## config.mk

```make
export PLATFORM = asap7
export DESIGN_NAME = pi_level_arbiter
export DESIGN_NICKNAME = d
export VERILOG_FILES = /design/src/rtl/pi_level_arbiter.sv
export SDC_FILE = /design/constraint.sdc
export NUM_CORES = 1
export LEC_CHECK = 0
export ABC_CLOCK_PERIOD_IN_PS = 870
export BUFFER_PORTS_ARGS = -buffer_cell BUFx2_ASAP7_75t_R
export CORE_MARGIN = 1.5
export CORE_UTILIZATION = 31
export CORNER = TC
export DETAILED_ROUTE_END_ITERATION = 10
export SKIP_CTS_REPAIR_TIMING = 1
export SLEW_MARGIN = 30
export SYNTH_ARGS = -nofsm -noshare
export SYNTH_HDL_FRONTEND = slang
export SYNTH_SLANG_ARGS = --single-unit
```

## constraint.sdc

```tcl
# times in ps, capacitances in fF
create_clock -name clk -period 870 [get_ports clk]
set_input_delay 174 -clock clk [delete_from_list [all_inputs] [get_ports clk]]
set_output_delay 174 -clock clk [all_outputs]
set_load 5 [all_outputs]
```

## src/rtl/pi_level_arbiter.sv

```systemverilog
// -----------------------------------------------------------------------------
// pi_level_arbiter
// Priority-interrupt level arbiter for the EBOX PI path. Collects requests on
// levels 1..7 (level 1 highest priority), tracks in-progress levels and offers
// the highest-priority eligible level with a registered enable and level code.
// en_o/sel_o drive a 3-to-8 decoder directly; code 0 is never offered.
//
// Optional feature macro: PI_REQ_SYNC_EN
//   defined   : req_i passes through a two-flop synchronizer per level
//   undefined : req_i is used directly (must be synchronous to clk)
//
// Ports
//   clk        in   system clock, all state changes on rising edge
//   rst_n      in   synchronous active-low reset
//   req_i      in   [1:7] request per level, level 1 highest priority
//   ack_i      in   EBOX accepts the currently offered level (pulse)
//   dismiss_i  in   EBOX finished the highest-priority held level (pulse)
//   en_o       out  offer valid, decoder enable
//   sel_o      out  [0:2] offered level number, bit 0 = MSB
//   held_o     out  [1:7] levels currently in progress
//   busy_o     out  OR of held_o
// -----------------------------------------------------------------------------
module pi_level_arbiter (
    input  logic       clk,
    input  logic       rst_n,
    input  logic [1:7] req_i,
    input  logic       ack_i,
    input  logic       dismiss_i,
    output logic       en_o,
    output logic [0:2] sel_o,
    output logic [1:7] held_o,
    output logic       busy_o
);

    typedef enum logic [0:0] {
        ST_IDLE  = 1'b0,
        ST_OFFER = 1'b1
    } state_e;

    state_e     state_q, state_d;
    logic [1:7] pend_q, pend_d;
    logic [1:7] held_q, held_d;
    logic [0:2] sel_q, sel_d;
    logic       en_q, en_d;
    logic       busy_q;

    logic [1:7] req_s;
    logic [1:7] elig_s;
    logic [0:2] winner_s;
    logic       win_found_s;
    logic [1:7] sel_mask_s;
    logic [1:7] dis_mask_s;
    logic [1:7] clr_s;
    logic [1:7] set_s;
    logic       offer_elig_s;

`ifdef PI_REQ_SYNC_EN
    logic [1:7] sync1_q;
    logic [1:7] sync2_q;

    // Two-flop synchronizer for asynchronous request inputs
    always_ff @(posedge clk) begin
        if (!rst_n) begin
            sync1_q <= 7'b0;
            sync2_q <= 7'b0;
        end else begin
            sync1_q <= req_i;
            sync2_q <= sync1_q;
        end
    end

    assign req_s = sync2_q;
`else
    assign req_s = req_i;
`endif

    // Eligibility (pending and not blocked by any held level at or above it) and winner
    always_comb begin
        logic blocked;
        blocked     = 1'b0;
        elig_s      = 7'b0;
        winner_s    = 3'b000;
        win_found_s = 1'b0;
        for (int l = 1; l <= 7; l++) begin
            // A held level blocks itself as well as every lower-priority level.
            blocked   = blocked | held_q[l];
            elig_s[l] = pend_q[l] & ~blocked;
            if (elig_s[l] && !win_found_s) begin
                winner_s    = 3'(l);
                win_found_s = 1'b1;
            end else begin
                win_found_s = win_found_s;
            end
        end
    end

    // One-hot of the offered level and of the held level a dismiss retires
    always_comb begin
        logic seen;
        sel_mask_s = 7'b0;
        dis_mask_s = 7'b0;
        seen       = 1'b0;
        for (int l = 1; l <= 7; l++) begin
            sel_mask_s[l] = (sel_q == 3'(l));
            if (dismiss_i && held_q[l] && !seen) begin
                dis_mask_s[l] = 1'b1;
                seen          = 1'b1;
            end else begin
                dis_mask_s[l] = 1'b0;
            end
        end
        offer_elig_s = |(elig_s & sel_mask_s);
    end

    // Next-state logic for the offer FSM, pending and held registers
    always_comb begin
        state_d = state_q;
        sel_d   = sel_q;
        en_d    = en_q;
        clr_s   = 7'b0;
        set_s   = 7'b0;
        case (state_q)
            ST_IDLE: begin
                if (win_found_s) begin
                    sel_d   = winner_s;
                    en_d    = 1'b1;
                    state_d = ST_OFFER;
                end else begin
                    en_d    = 1'b0;
                end
            end
            ST_OFFER: begin
                if (ack_i) begin
                    set_s   = sel_mask_s;
                    clr_s   = sel_mask_s;
                    en_d    = 1'b0;
                    state_d = ST_IDLE;
                end else if (win_found_s && (winner_s < sel_q)) begin
                    // Preemption: a higher-priority level replaces the offer.
                    sel_d   = winner_s;
                end else if (!offer_elig_s) begin
                    // Defensive withdrawal; sel keeps its last value.
                    en_d    = 1'b0;
                    state_d = ST_IDLE;
                end else begin
                    en_d    = 1'b1;
                end
            end
            default: begin
                en_d    = 1'b0;
                state_d = ST_IDLE;
            end
        endcase
        // A request arriving with its own clear keeps the level pending.
        pend_d = (pend_q & ~clr_s) | req_s;
        // Dismiss acts on the pre-edge held value; ack sets after it.
        held_d = (held_q & ~dis_mask_s) | set_s;
    end

    // State and output registers with synchronous reset
    always_ff @(posedge clk) begin
        if (!rst_n) begin
            state_q <= ST_IDLE;
            pend_q  <= 7'b0;
            held_q  <= 7'b0;
            sel_q   <= 3'b000;
            en_q    <= 1'b0;
            busy_q  <= 1'b0;
        end else begin
            state_q <= state_d;
            pend_q  <= pend_d;
            held_q  <= held_d;
            sel_q   <= sel_d;
            en_q    <= en_d;
            busy_q  <= |held_d;
        end
    end

    assign en_o   = en_q;
    assign sel_o  = sel_q;
    assign held_o = held_q;
    assign busy_o = busy_q;

endmodule

```

==> key figures, run 1 <==
Finish
  • Fill cells: 311
  • Final design utilization: 0.3706
  • Antenna diodes: 0
  • Share of layout cells above drive strength 1: 0.3539
  • Area grow syn2layout: 15.31%
  • # nets final: 190

Global route
  • Total track usage: 0.04540
  • Total gr overflow: 0
  • Number of global-route vias before repair: 1296
  • Largest net degree at the start of global routing: 19
  • First-pass GRT wire length: 652 microns

Yosys
  • Yosys top cell by area: DFFHQNx1
  • Distinct cells, synth: 25
  • Synth warn: 1
  • Top post-synthesis cells by area: DFFHQNx1, AO21x1, AND2x2
  • Register area share after synthesis: 0.3108
  • Synthesized area: 18.76 sq um
  • Leading cell types by count after synthesis: INVx1, DFFHQNx1, AO21x1
  • FF+latch count, synth: 20
  • Predominant post-synthesis flop cell: DFFHQNx1
  • Mapped Cells: 159
  • Asr flop ratio synth: 0
  • Syn_nets: 170
  • Post-synth top area share: 0.3108
  • Most frequent cell after synthesis: INVx1
  • Syn Area/Cell: 0.1180 sq um

Pwr
  • Worst VDD drop: 0.6031 mV
  • Pwr/cell area: 3843 mW/mm^2
  • Leakage power: 18.42 nW

Setup path
  • WP data arrival: 227 ps
  • Startpoint types: flop
  • Crit path largest cell delay: 90 ps
  • Critical path peak fanout: 11
  • Worst R2R Start: held_o[1]
  • Worst Path Buf+Inv: 2
  • CP Depth: 2
  • Setup crit end kind: output port
  • Cell family with most CP delay: flip-flops
  • Worst R2R End: sel_o[1]
  • Worst r2r path cells: 7
  • Critical path data required time: 696 ps
  • Slowest stage cell, crit path: DFFHQNx1
  • Worst reg-to-reg setup slack: 541 ps
  • Crit-path cells: INVx1 > BUFx2
  • CP Class: reg -> out

Routing
  • Detailed-route wire length: 410 microns
  • M3 wire length: 181 microns
  • M2 WL: 178 microns
  • Vias post-DR: 1463
  • Wire length on M4: 37 microns
  • Via-to-Cell Ratio: 6.252
  • DR WL/cell: 1.752 microns
  • Number of remaining DRC errors: 0
  • Detailed Route Iter0 Violations: 23
  • DR pass1 iterations: 2
  • Antenna-violating nets left: 0

Die
  • Die span in y: 10.78 microns
  • Die Wd: 10.78 microns
  • Placement row count: 28
  • Core box area: 58.38 sq um
  • Die footprint: 116.2 sq um
  • Initial Util: 0.3214
  • IO Pins: 23

Min path
  • Hold wc startpoint: en_o
  • Hold path cells: 2
  • Worst Hold Endpoint: en_o
  • Worst Hold Class: reg -> reg

Run status
  • Outcome: completed

Clocking
  • TritonCTS Sinks: 20
  • Total CTS buffers: 3
  • Clk pin slew, worst setup/hold paths: 38 ps
  • Htree depth: 1
  • Bufs on Longest Clock Path: 2
  • CTS tree: built
  • Skew-Pair Late Insertion Delay: 49 ps
  • Root buf cell: BUFx2

STA
  • Fin. max-slew vios: 0
  • Clock skew: 4.920 ps
  • Max transition margin: 0.7305
  • Hold Vio Cnt, Final: 0
  • Tmin final: 400.6 ps
  • Setup TNS: 0 ps
  • Final period util: 0.4605
  • Unrepaired setup endpoints after global routing: false
  • Fmax: 2.496 GHz
  • Slew at the pin with the worst max-slew slack: 86.23 ps
  • Setup Viol. Count Final: 0

Placed design
  • Port Buffers: 22
  • Global placer's final weighted congestion: 0.5190
  • DPL Wire Length: 328 microns

Run
  • Max-cap violations: 0
[metal layers]
metal,vias up,GRT usage,share of wire
M6,0,0,0
M5,0,0.01797,0.032
M2,777,0.1111,0.43
M1,593,-,-
M7,-,0,0
M3,79,0.07946,0.44
M4,14,0.01382,0.090
[through the flow]
stage                     hold slack [ps]  instance area [sq um]  power (mW)  instances  setup slack (ps)
final                               70.23                  21.64     0.08315        234             469.4
after global routing                73.03                  21.64     0.08625        234             456.8
after CTS                           70.34                  21.64     0.08361        234             466.4
after detailed placement            71.94                  21.35     0.07090        230             518.0
after global placement              72.62                  21.35     0.07106        230             520.8
after floorplan                     70.45                  18.76     0.06588        159             554.0
[how the worst max path moves through the flow]
stage	from	to	slack, ps
global route	sel_o[1]	sel_o[1]	457
CTS	sel_o[1]	sel_o[1]	466
finish	sel_o[1]	sel_o[1]	469
detailed placement	ack_i	busy_o	518
floorplan	ack_i	busy_o	554
global placement	ack_i	busy_o	521
[worst min-delay path, stage by stage (launching register included)]
cell      delay, ps
DFFHQNx1         59
NAND2x1          10
OA21x2           22
[cell families after synthesis]
kind of cell	share of synthesized area
and+or+nand+nor	0.2999
buffers and inverters	0.08392
DFF	0.3108
AOI/OAI and AO/OA	0.3054
[layout by cell type, fill, tap and decap left out]
| cell | n |
|---|---|
| NAND2x1 | 10 |
| AO21x1 | 16 |
| AO211x2 | 2 |
| OAI21x1 | 2 |
| AOI221x1 | 1 |
| AND2x2 | 13 |
| NOR2x1 | 8 |
| INVx3 | 1 |
| AND3x2 | 1 |
| OA31x2 | 1 |
| OR3x1 | 8 |
| INVx1 | 21 |
| AND4x1 | 3 |
| AO21x2 | 2 |
| AOI211x1 | 2 |
| OA21x2 | 10 |
| AOI21x1 | 6 |
| DFFHQNx1 | 20 |
| AND4x2 | 2 |
| OR4x1 | 4 |
| AND3x4 | 1 |
| AO32x1 | 3 |
| OA211x2 | 5 |
| AND3x1 | 11 |
| BUFx2 | 25 |
[cell type report]
| cell class | count | area (sq um) | share of cell area |
|---|---|---|---|
| well taps | 56 | 1.633 | 0.07547 |
| clock buffers | 3 | 0.2187 | 0.01011 |
| multi-input cells | 111 | 11.36 | 0.5249 |
| inverters | 21 | 0.9185 | 0.04245 |
| repair buffers | 22 | 1.604 | 0.07412 |
| clock inverters | 1 | 0.07290 | 0.003369 |
| flip-flops and latches | 20 | 5.832 | 0.2695 |
[state kept, by name, summed over array words and instances, names as in the netlist]
signal	cells
pend_q	7
state_q	1
busy_o	1
sel_o	3
held_o	7
en_o	1
[power breakdown]
part / switching [mW] / total [mW] / leakage [nW] / internal (mW)
clock network: 0.00943 / 0.0135 / 0.281 / 0.00407
logic: 0.0186 / 0.0338 / 13.6 / 0.0152
registers: 0.00446 / 0.0359 / 4.49 / 0.0314
total: 0.0325 / 0.0832 / 18.4 / 0.0507
(Power assumes the default switching activity.)
==> inputs of run 2 (changes only) <==
--- a/config.mk
+++ b/config.mk
@@ -5,7 +5,8 @@
 export SDC_FILE = /design/constraint.sdc
 export NUM_CORES = 1
 export LEC_CHECK = 0
-export ABC_CLOCK_PERIOD_IN_PS = 870
+export ABC_AREA = 1
+export ABC_CLOCK_PERIOD_IN_PS = 330
 export BUFFER_PORTS_ARGS = -buffer_cell BUFx2_ASAP7_75t_R
 export CORE_MARGIN = 1.5
 export CORE_UTILIZATION = 31
==> constraint.sdc (replaced) <==
# times in ps, capacitances in fF
create_clock -name clk -period 330 [get_ports clk]
set_input_delay 66 -clock clk [delete_from_list [all_inputs] [get_ports clk]]
set_output_delay 66 -clock clk [all_outputs]
set_load 5 [all_outputs]
==> run 2 against run 1 <==
Against the previous run:
- the flow now finishes with violations (negative setup slack)
- via count up 13%
- clock power rose to 2.7 times the previous value
- register-to-register slack worse by 570 ps
- first-iteration DRC count fell by 30%
- critical path depth up 10
- combinational power rose to 2.6 times the previous value
- global-route usage grew 0.096 points
- critical endpoint is now sel_o[1]
- largest cell class unchanged
- highest routed layer unchanged
==> key figures, run 2 <==
STA
  • Hold Vio Cnt, Final: 0 (unchanged)
  • Fin. max-slew vios: 0 (unchanged)
  • Fmax: 2.794 GHz
  • Worst Slack Setup Final: -27.89 ps (-497.3 ps)
  • Max transition margin: 0.7443 (+0.01372)
  • Setup Viol. Count Final: 5 (+5)
  • Clock skew: 6.410 ps (+1.491 ps)
  • Slew at the pin with the worst max-slew slack: 81.84 ps (-4.391 ps)
  • Tmin final: 357.9 ps
  • Unrepaired setup endpoints after global routing: true
  • Final period util: 1.085

Setup path
  • Crit-path cells: NAND2x2 > NOR2x2 > NAND3x2 > NOR2x1 > NOR2x2 > NAND2x2 > OAI21x1 > XOR2x1 > OAI21x1 > OAI21x1 > NAND2x1 > AOI21x1
  • Slowest stage cell, crit path: DFFHQNx2
  • Crit path largest cell delay: 73 ps (-18 ps)
  • Worst Path Buf+Inv: 0 (-2)
  • Crit-path most repeated cell: OAI21x1
  • Setup crit end kind: flop
  • Cell family with most CP delay: simple AND/OR/NAND/NOR gates
  • Critical path data required time: 364 ps (-332 ps)
  • WP data arrival: 391 ps (+165 ps)
  • Startpoint types: flop
  • CP Class: reg -> reg
  • Critical path peak fanout: 7 (-4)

Clocking
  • Bufs on Longest Clock Path: 2 (unchanged)
  • TritonCTS Sinks: 20 (unchanged)
  • Clk pin slew, worst setup/hold paths: 43 ps (+5 ps)
  • CTS tree: built
  • Htree depth: 1 (unchanged)
  • Root buf cell: BUFx2
  • Skew-Pair Late Insertion Delay: 51 ps (about the same)
  • Total CTS buffers: 3 (unchanged)

Routing
  • Number of remaining DRC errors: 0 (unchanged)
  • Wire length on M4: 29 microns (-22%)
  • Antenna-violating nets left: 0 (unchanged)
  • DR WL/cell: 1.571 microns (-10%)
  • Detailed-route wire length: 454 microns (+11%)
  • Detailed Route Iter0 Violations: 16 (-30%)
  • Vias post-DR: 1649 (+13%)
  • Via-to-Cell Ratio: 5.706 (-8.7%)
  • DR pass1 iterations: 2 (unchanged)
  • M2 WL: 194 microns (+9.0%)
  • M3 wire length: 218 microns (+20%)

Yosys
  • Predominant post-synthesis flop cell: DFFHQNx1
  • Post-synth top area share: 0.2736 (-0.03720)
  • Largest family of logic cells by synthesized area: simple AND/OR/NAND/NOR gates
  • Register area share after synthesis: 0.2736 (-0.03720)
  • XOR/XNOR Fraction of Synth Area: 0.01642 (+0.01642)
  • Asr flop ratio synth: 0 (unchanged)
  • Leading cell types by count after synthesis: INVx1, DFFHQNx1, OA21x2
  • Top post-synthesis cells by area: DFFHQNx1, OAI21x1, OA21x2
  • Most frequent cell after synthesis: INVx1
  • Distinct cells, synth: 26 (+4.0%)
  • FF+latch count, synth: 20 (unchanged)
  • Yosys top cell by area: DFFHQNx1
  • Syn_nets: 190 (+12%)
  • Synth warn: 1 (unchanged)
  • Fraction of the mapped netlist area in adder cells: 0 (unchanged)
  • Compound-Gate Fraction of Synth Area: 0.2818 (-0.02356)
  • Synthesized area: 21.32 sq um (+14%)
  • Syn Area/Cell: 0.1191 sq um (+0.91%)
  • Area fraction in and, or, nand and nor cells after synthesis: 0.3461 (+0.04618)
  • Mapped Cells: 179 (+13%)

Run
  • Max-cap violations: 0 (unchanged)

Run status
  • Outcome: finished, violations left
  • Failing checks: negative setup slack

Finish
  • Share of layout cells above drive strength 1: 0.4105 (+0.05655)
  • Fill cells: 363 (+17%)
  • Antenna diodes: 0 (unchanged)
  • Finished Layout Cells: 289 (+24%)
  • Area grow syn2layout: 27.09%
  • # nets final: 241 (+27%)
  • Commonest non-fill, non-tap cell in the layout: BUFx3
  • Commonest non-fill, non-tap cells in the layout: BUFx3, INVx1, BUFx2, DFFHQNx1, OA21x2

Global route
  • M3 Usage GRT: 0.09426 (+0.01479)
  • Total track usage: 0.04636 (+0.0009631)
  • GRT M4 Usage: 0.01060 (-0.003223)
  • GR M2 Demand/Resource: 0.1046 (-0.006491)
  • GRT busiest layer: M2
  • First-pass GRT wire length: 744 microns (+14%)
  • Total gr overflow: 0 (unchanged)
  • Number of global-route vias before repair: 1592 (+23%)
  • Largest net degree at the start of global routing: 17 (-2)

Pwr
  • Pwr/cell area: 7676 mW/mm^2 (+100%)
  • Leakage power: 24.96 nW (+35%)
  • Total power: 208.0 uW (+150%)
  • Worst VDD drop: 1.832 mV (+200%)

Die
  • Die footprint: 127.5 sq um (+9.7%)
  • Die span in y: 11.29 microns (+4.7%)
  • IO Pins: 23 (unchanged)
  • Initial Util: 0.3185 (-0.002902)
  • Die Wd: 11.29 microns (+4.7%)
  • Core box area: 66.92 sq um (+15%)
  • Placement row count: 30 (+7.1%)

Placed design
  • Global placer's final weighted congestion: 0.5325 (+2.6%)
  • Placed Instances: 284 (+23%)
  • Port Buffers: 22 (unchanged)
  • DPL Wire Length: 377.9 microns (+15%)

Min path
  • Worst Hold Class: in -> reg
run 2: through the flow:
stage	worst slack, ps	utilization	hold slack, ps	TNS (ps)	cell area [sq um]
floorplan	-20.15	-	67.80	-91.49	21.35
global placement	-15.70	0.3991	72.13	-67.01	26.71
detailed placement	-17.13	0.3991	71.23	-77.92	26.71
CTS	-26.35	0.4035	30.52	-117.6	27.00
global route	-42.43	0.4048	27.83	-196.6	27.09
finish	-27.89	0.4048	30.31	-123.5	27.09
run 2: final timing paths:
kind / startpoint / endpoint / slack (ps) / cells past startpoint
worst max-delay path: held_o[1] / sel_o[1] / -28 / 12
worst min-delay path: req_i[2] / pend_q[2] / 30 / 2
worst max register to register: held_o[1] / sel_o[1] / -28 / 12
worst min register to register: en_o / en_o / 71 / 2
run 2: power by group:
group | leakage, nW | internal (mW) | switching (mW)
clock | 0.281 | 0.0107 | 0.0251
sequential | 4.54 | 0.0776 | 0.00530
combinational | 20.1 | 0.0368 | 0.0524
total | 25.0 | 0.125 | 0.0828
run 2: kinds of logic (layout without fill, tap and decap cells):
family	after synthesis	after routing
AO/OA/AOI/OAI	55	55
XOR/XNOR	2	2
buffers and inverters	35	85
flip-flops	20	20
AND/OR/NAND/NOR	67	67
run 2: area by class of cell:
cell class | count | area, sq um | share of cell area
multi-input combinational | 124 | 13.73 | 0.5070
sequential | 20 | 5.847 | 0.2158
timing repair buffer | 49 | 3.966 | 0.1464
tap | 60 | 1.750 | 0.06459
inverter | 32 | 1.502 | 0.05544
clock buffer | 3 | 0.2187 | 0.008073
clock inverter | 1 | 0.07290 | 0.002691
run 2: layer usage:
metal  vias up  share of wire
M2         883           0.43
M7           -              0
M1         684              -
M4          16          0.064
M6           0              0
M5           0          0.026
M3          66           0.48
==> inputs of run 3 (changes only) <==
--- a/config.mk
+++ b/config.mk
@@ -6,7 +6,7 @@
 export NUM_CORES = 1
 export LEC_CHECK = 0
 export ABC_AREA = 1
-export ABC_CLOCK_PERIOD_IN_PS = 330
+export ABC_CLOCK_PERIOD_IN_PS = 340
 export BUFFER_PORTS_ARGS = -buffer_cell BUFx2_ASAP7_75t_R
 export CORE_MARGIN = 1.5
 export CORE_UTILIZATION = 31
==> constraint.sdc (replaced) <==
# times in ps, capacitances in fF
create_clock -name clk -period 340 [get_ports clk]
set_input_delay 68 -clock clk [delete_from_list [all_inputs] [get_ports clk]]
set_output_delay 68 -clock clk [all_outputs]
set_load 5 [all_outputs]
==> run 3 against run 2 <==
Against the previous run:
- the run still ends with negative setup slack unresolved
- largest power group unchanged
- die area unchanged
- highest routed layer unchanged
- sequential share of layout area up 0.65 points
- first-iteration DRC count grew 120%
- register-to-register slack gained 13 ps
- non-clock buffer count is 9 lower
- utilization is 1.2 points lower
- clock power decreased by 3%
==> key figures, run 3 (synthesized netlist as in run 2, its figures left out) <==
STA
  • Worst Slack Setup Final: -14.46 ps (+13.43 ps)
  • Setup Viol. Count Final: 5 (unchanged)
  • Max transition margin: 0.7488 (+0.004553)
  • Fin. max-slew vios: 0 (unchanged)
  • Slew at the pin with the worst max-slew slack: 80.38 ps (-1.457 ps)
  • Final period util: 1.043 (-0.04198)
  • Fmax: 2.821 GHz (+0.97%)
  • Clock skew: 4.688 ps (-1.722 ps)
  • Tmin final: 354.5 ps (-3.429 ps)
  • Unrepaired setup endpoints after global routing: true
  • Hold Vio Cnt, Final: 0 (unchanged)

Placed design
  • Pre-CTS WS: -6.313 ps (+10.81 ps)
  • Dpl cell area: 26.01 sq um (-2.6%)
  • Port Buffers: 22 (unchanged)
  • Global placer's final weighted congestion: 0.5222 (-1.9%)
  • DPL Wire Length: 369.1 microns (-2.3%)

Setup path
  • Setup crit end kind: flop
  • Startpoint types: flop
  • Worst reg-to-reg setup slack: -14 ps (+13 ps)
  • Critical path peak fanout: 7 (unchanged)
  • Setup crit start: held_o[1]
  • Worst R2R End: sel_o[1]
  • Crit path largest cell delay: 73 ps (about the same)
  • Critical path data required time: 375 ps (+11 ps)
  • WP data arrival: 389 ps (-2 ps)
  • CP Class: reg -> reg
  • Worst R2R Start: held_o[1]
  • Crit-path cells: NAND2x2 > NOR2x2 > NAND3x2 > NOR2x1 > NOR2x2 > NAND2x2 > OAI21x1 > XOR2x1 > OAI21x1 > OAI21x1 > NAND2x1 > AOI21x1
  • Crit-path most repeated cell: OAI21x1
  • Slowest stage cell, crit path: DFFHQNx2
  • End point of the critical path: sel_o[1]
  • Worst r2r path cells: 12 (unchanged)

Finish
  • Commonest non-fill, non-tap cell in the layout: INVx1
  • # nets final: 232 (-3.7%)
  • Final design utilization: 0.3930 (-0.01177)
  • Fill cells: 352 (-3.0%)
  • Area grow syn2layout: 23.39%
  • Antenna diodes: 0 (unchanged)
  • Final instance area: 26.30 sq um (-2.9%)
  • Commonest non-fill, non-tap cells in the layout: INVx1, BUFx2, DFFHQNx1, BUFx3, OA21x2
  • Share of layout cells above drive strength 1: 0.3864 (-0.02412)

Die
  • Core box area: 66.92 sq um (unchanged)
  • Placement row count: 30 (unchanged)
  • Die Wd: 11.29 microns (unchanged)
  • IO Pins: 23 (unchanged)
  • Initial Util: 0.3185 (unchanged)
  • Die footprint: 127.5 sq um (unchanged)
  • Die span in y: 11.29 microns (unchanged)

Routing
  • Vias post-DR: 1608 (-2.5%)
  • DR WL/cell: 1.582 microns (+0.71%)
  • Detailed Route Iter0 Violations: 35 (+19)
  • Antenna-violating nets left: 0 (unchanged)
  • Detailed-route wire length: 443 microns (-2.4%)
  • DR pass1 iterations: 4 (+2)
  • Via-to-Cell Ratio: 5.743 (+0.65%)
  • Number of remaining DRC errors: 0 (unchanged)

Pwr
  • Worst VDD drop: 1.666 mV (-9.1%)
  • Leakage power: 23.53 nW (-5.7%)
  • Pwr/cell area: 7531 mW/mm^2 (-1.9%)

Run status
  • Failing checks: negative setup slack
  • Outcome: finished, violations left

Global route
  • Largest net degree at the start of global routing: 17 (unchanged)
  • First-pass GRT wire length: 730 microns (-1.9%)
  • Total gr overflow: 0 (unchanged)
  • Total track usage: 0.04570 (-0.0006667)
  • Number of global-route vias before repair: 1558 (-2.1%)

Clocking
  • Clk pin slew, worst setup/hold paths: 41 ps (-2 ps)
  • CTS tree: built
  • Total CTS buffers: 3 (unchanged)
  • TritonCTS Sinks: 20 (unchanged)
  • Htree depth: 1 (unchanged)
  • Bufs on Longest Clock Path: 2 (unchanged)
  • Skew-Pair Late Insertion Delay: 50 ps (about the same)
  • Root buf cell: BUFx2

Min path
  • Worst Hold Class: in -> reg

Run
  • Max-cap violations: 0 (unchanged)
run 3: cell types whose count changed in the layout (fill, tap and decap cells not counted), sizes merged:
cell / before / now
BUF: 52 / 43
run 3: layout make-up:
type,count,area (sq um),area share
clock buffer,3,0.2187,0.008315
clock inverter,1,0.07290,0.002772
inverter,32,1.502,0.05710
multi-input combinational,124,13.73,0.5222
sequential,20,5.847,0.2223
tap,60,1.750,0.06652
timing repair buffer,40,3.178,0.1208
run 3: worst min-delay path by stage:
| stage | from | to | cells after the start |
|---|---|---|---|
| 2_1_floorplan | en_o | en_o | 2 |
| 3_3_place_gp | en_o | en_o | 2 |
| 3_5_place_dp | en_o | en_o | 2 |
| 4_1_cts | req_i[4] | pend_q[4] | 2 |
| 5_1_grt | req_i[3] | pend_q[3] | 2 |
| 6_report | req_i[4] | pend_q[4] | 2 |
run 3: per-stage QoR:
stage	hold WS, ps	TNS, ps	power, mW	instances
floorplan	68.65	-41.49	0.1479	179
CTS	31.86	-63.63	0.1997	280
global route	29.43	-141.5	0.2062	280
finish	33.34	-60.92	0.1981	280
global placement	71.87	-16.96	0.1669	276
detailed placement	70.73	-25.83	0.1666	276
run 3: worst max-delay path: cells and delay by family, from the launching register on:
family           cells  cell delay, ps
XOR/XNOR             1              31
flip-flops           1              73
AO/OA/AOI/OAI        4              85
AND/OR/NAND/NOR      7             146
run 3: routing by layer:
layer	routed length (microns)	vias to the layer above	GRT usage
M1	-	667	-
M2	182	862	0.09923
M3	216	63	0.09303
M4	28	16	0.01220
M5	15	0	0.01660
M6	0	0	0
M7	0	-	0
run 3: report_power, final:
group	switching [mW]	leakage (nW)	internal, mW
registers	0.00582	4.54	0.0753
logic	0.0492	18.7	0.0328
clock network	0.0246	0.281	0.0104
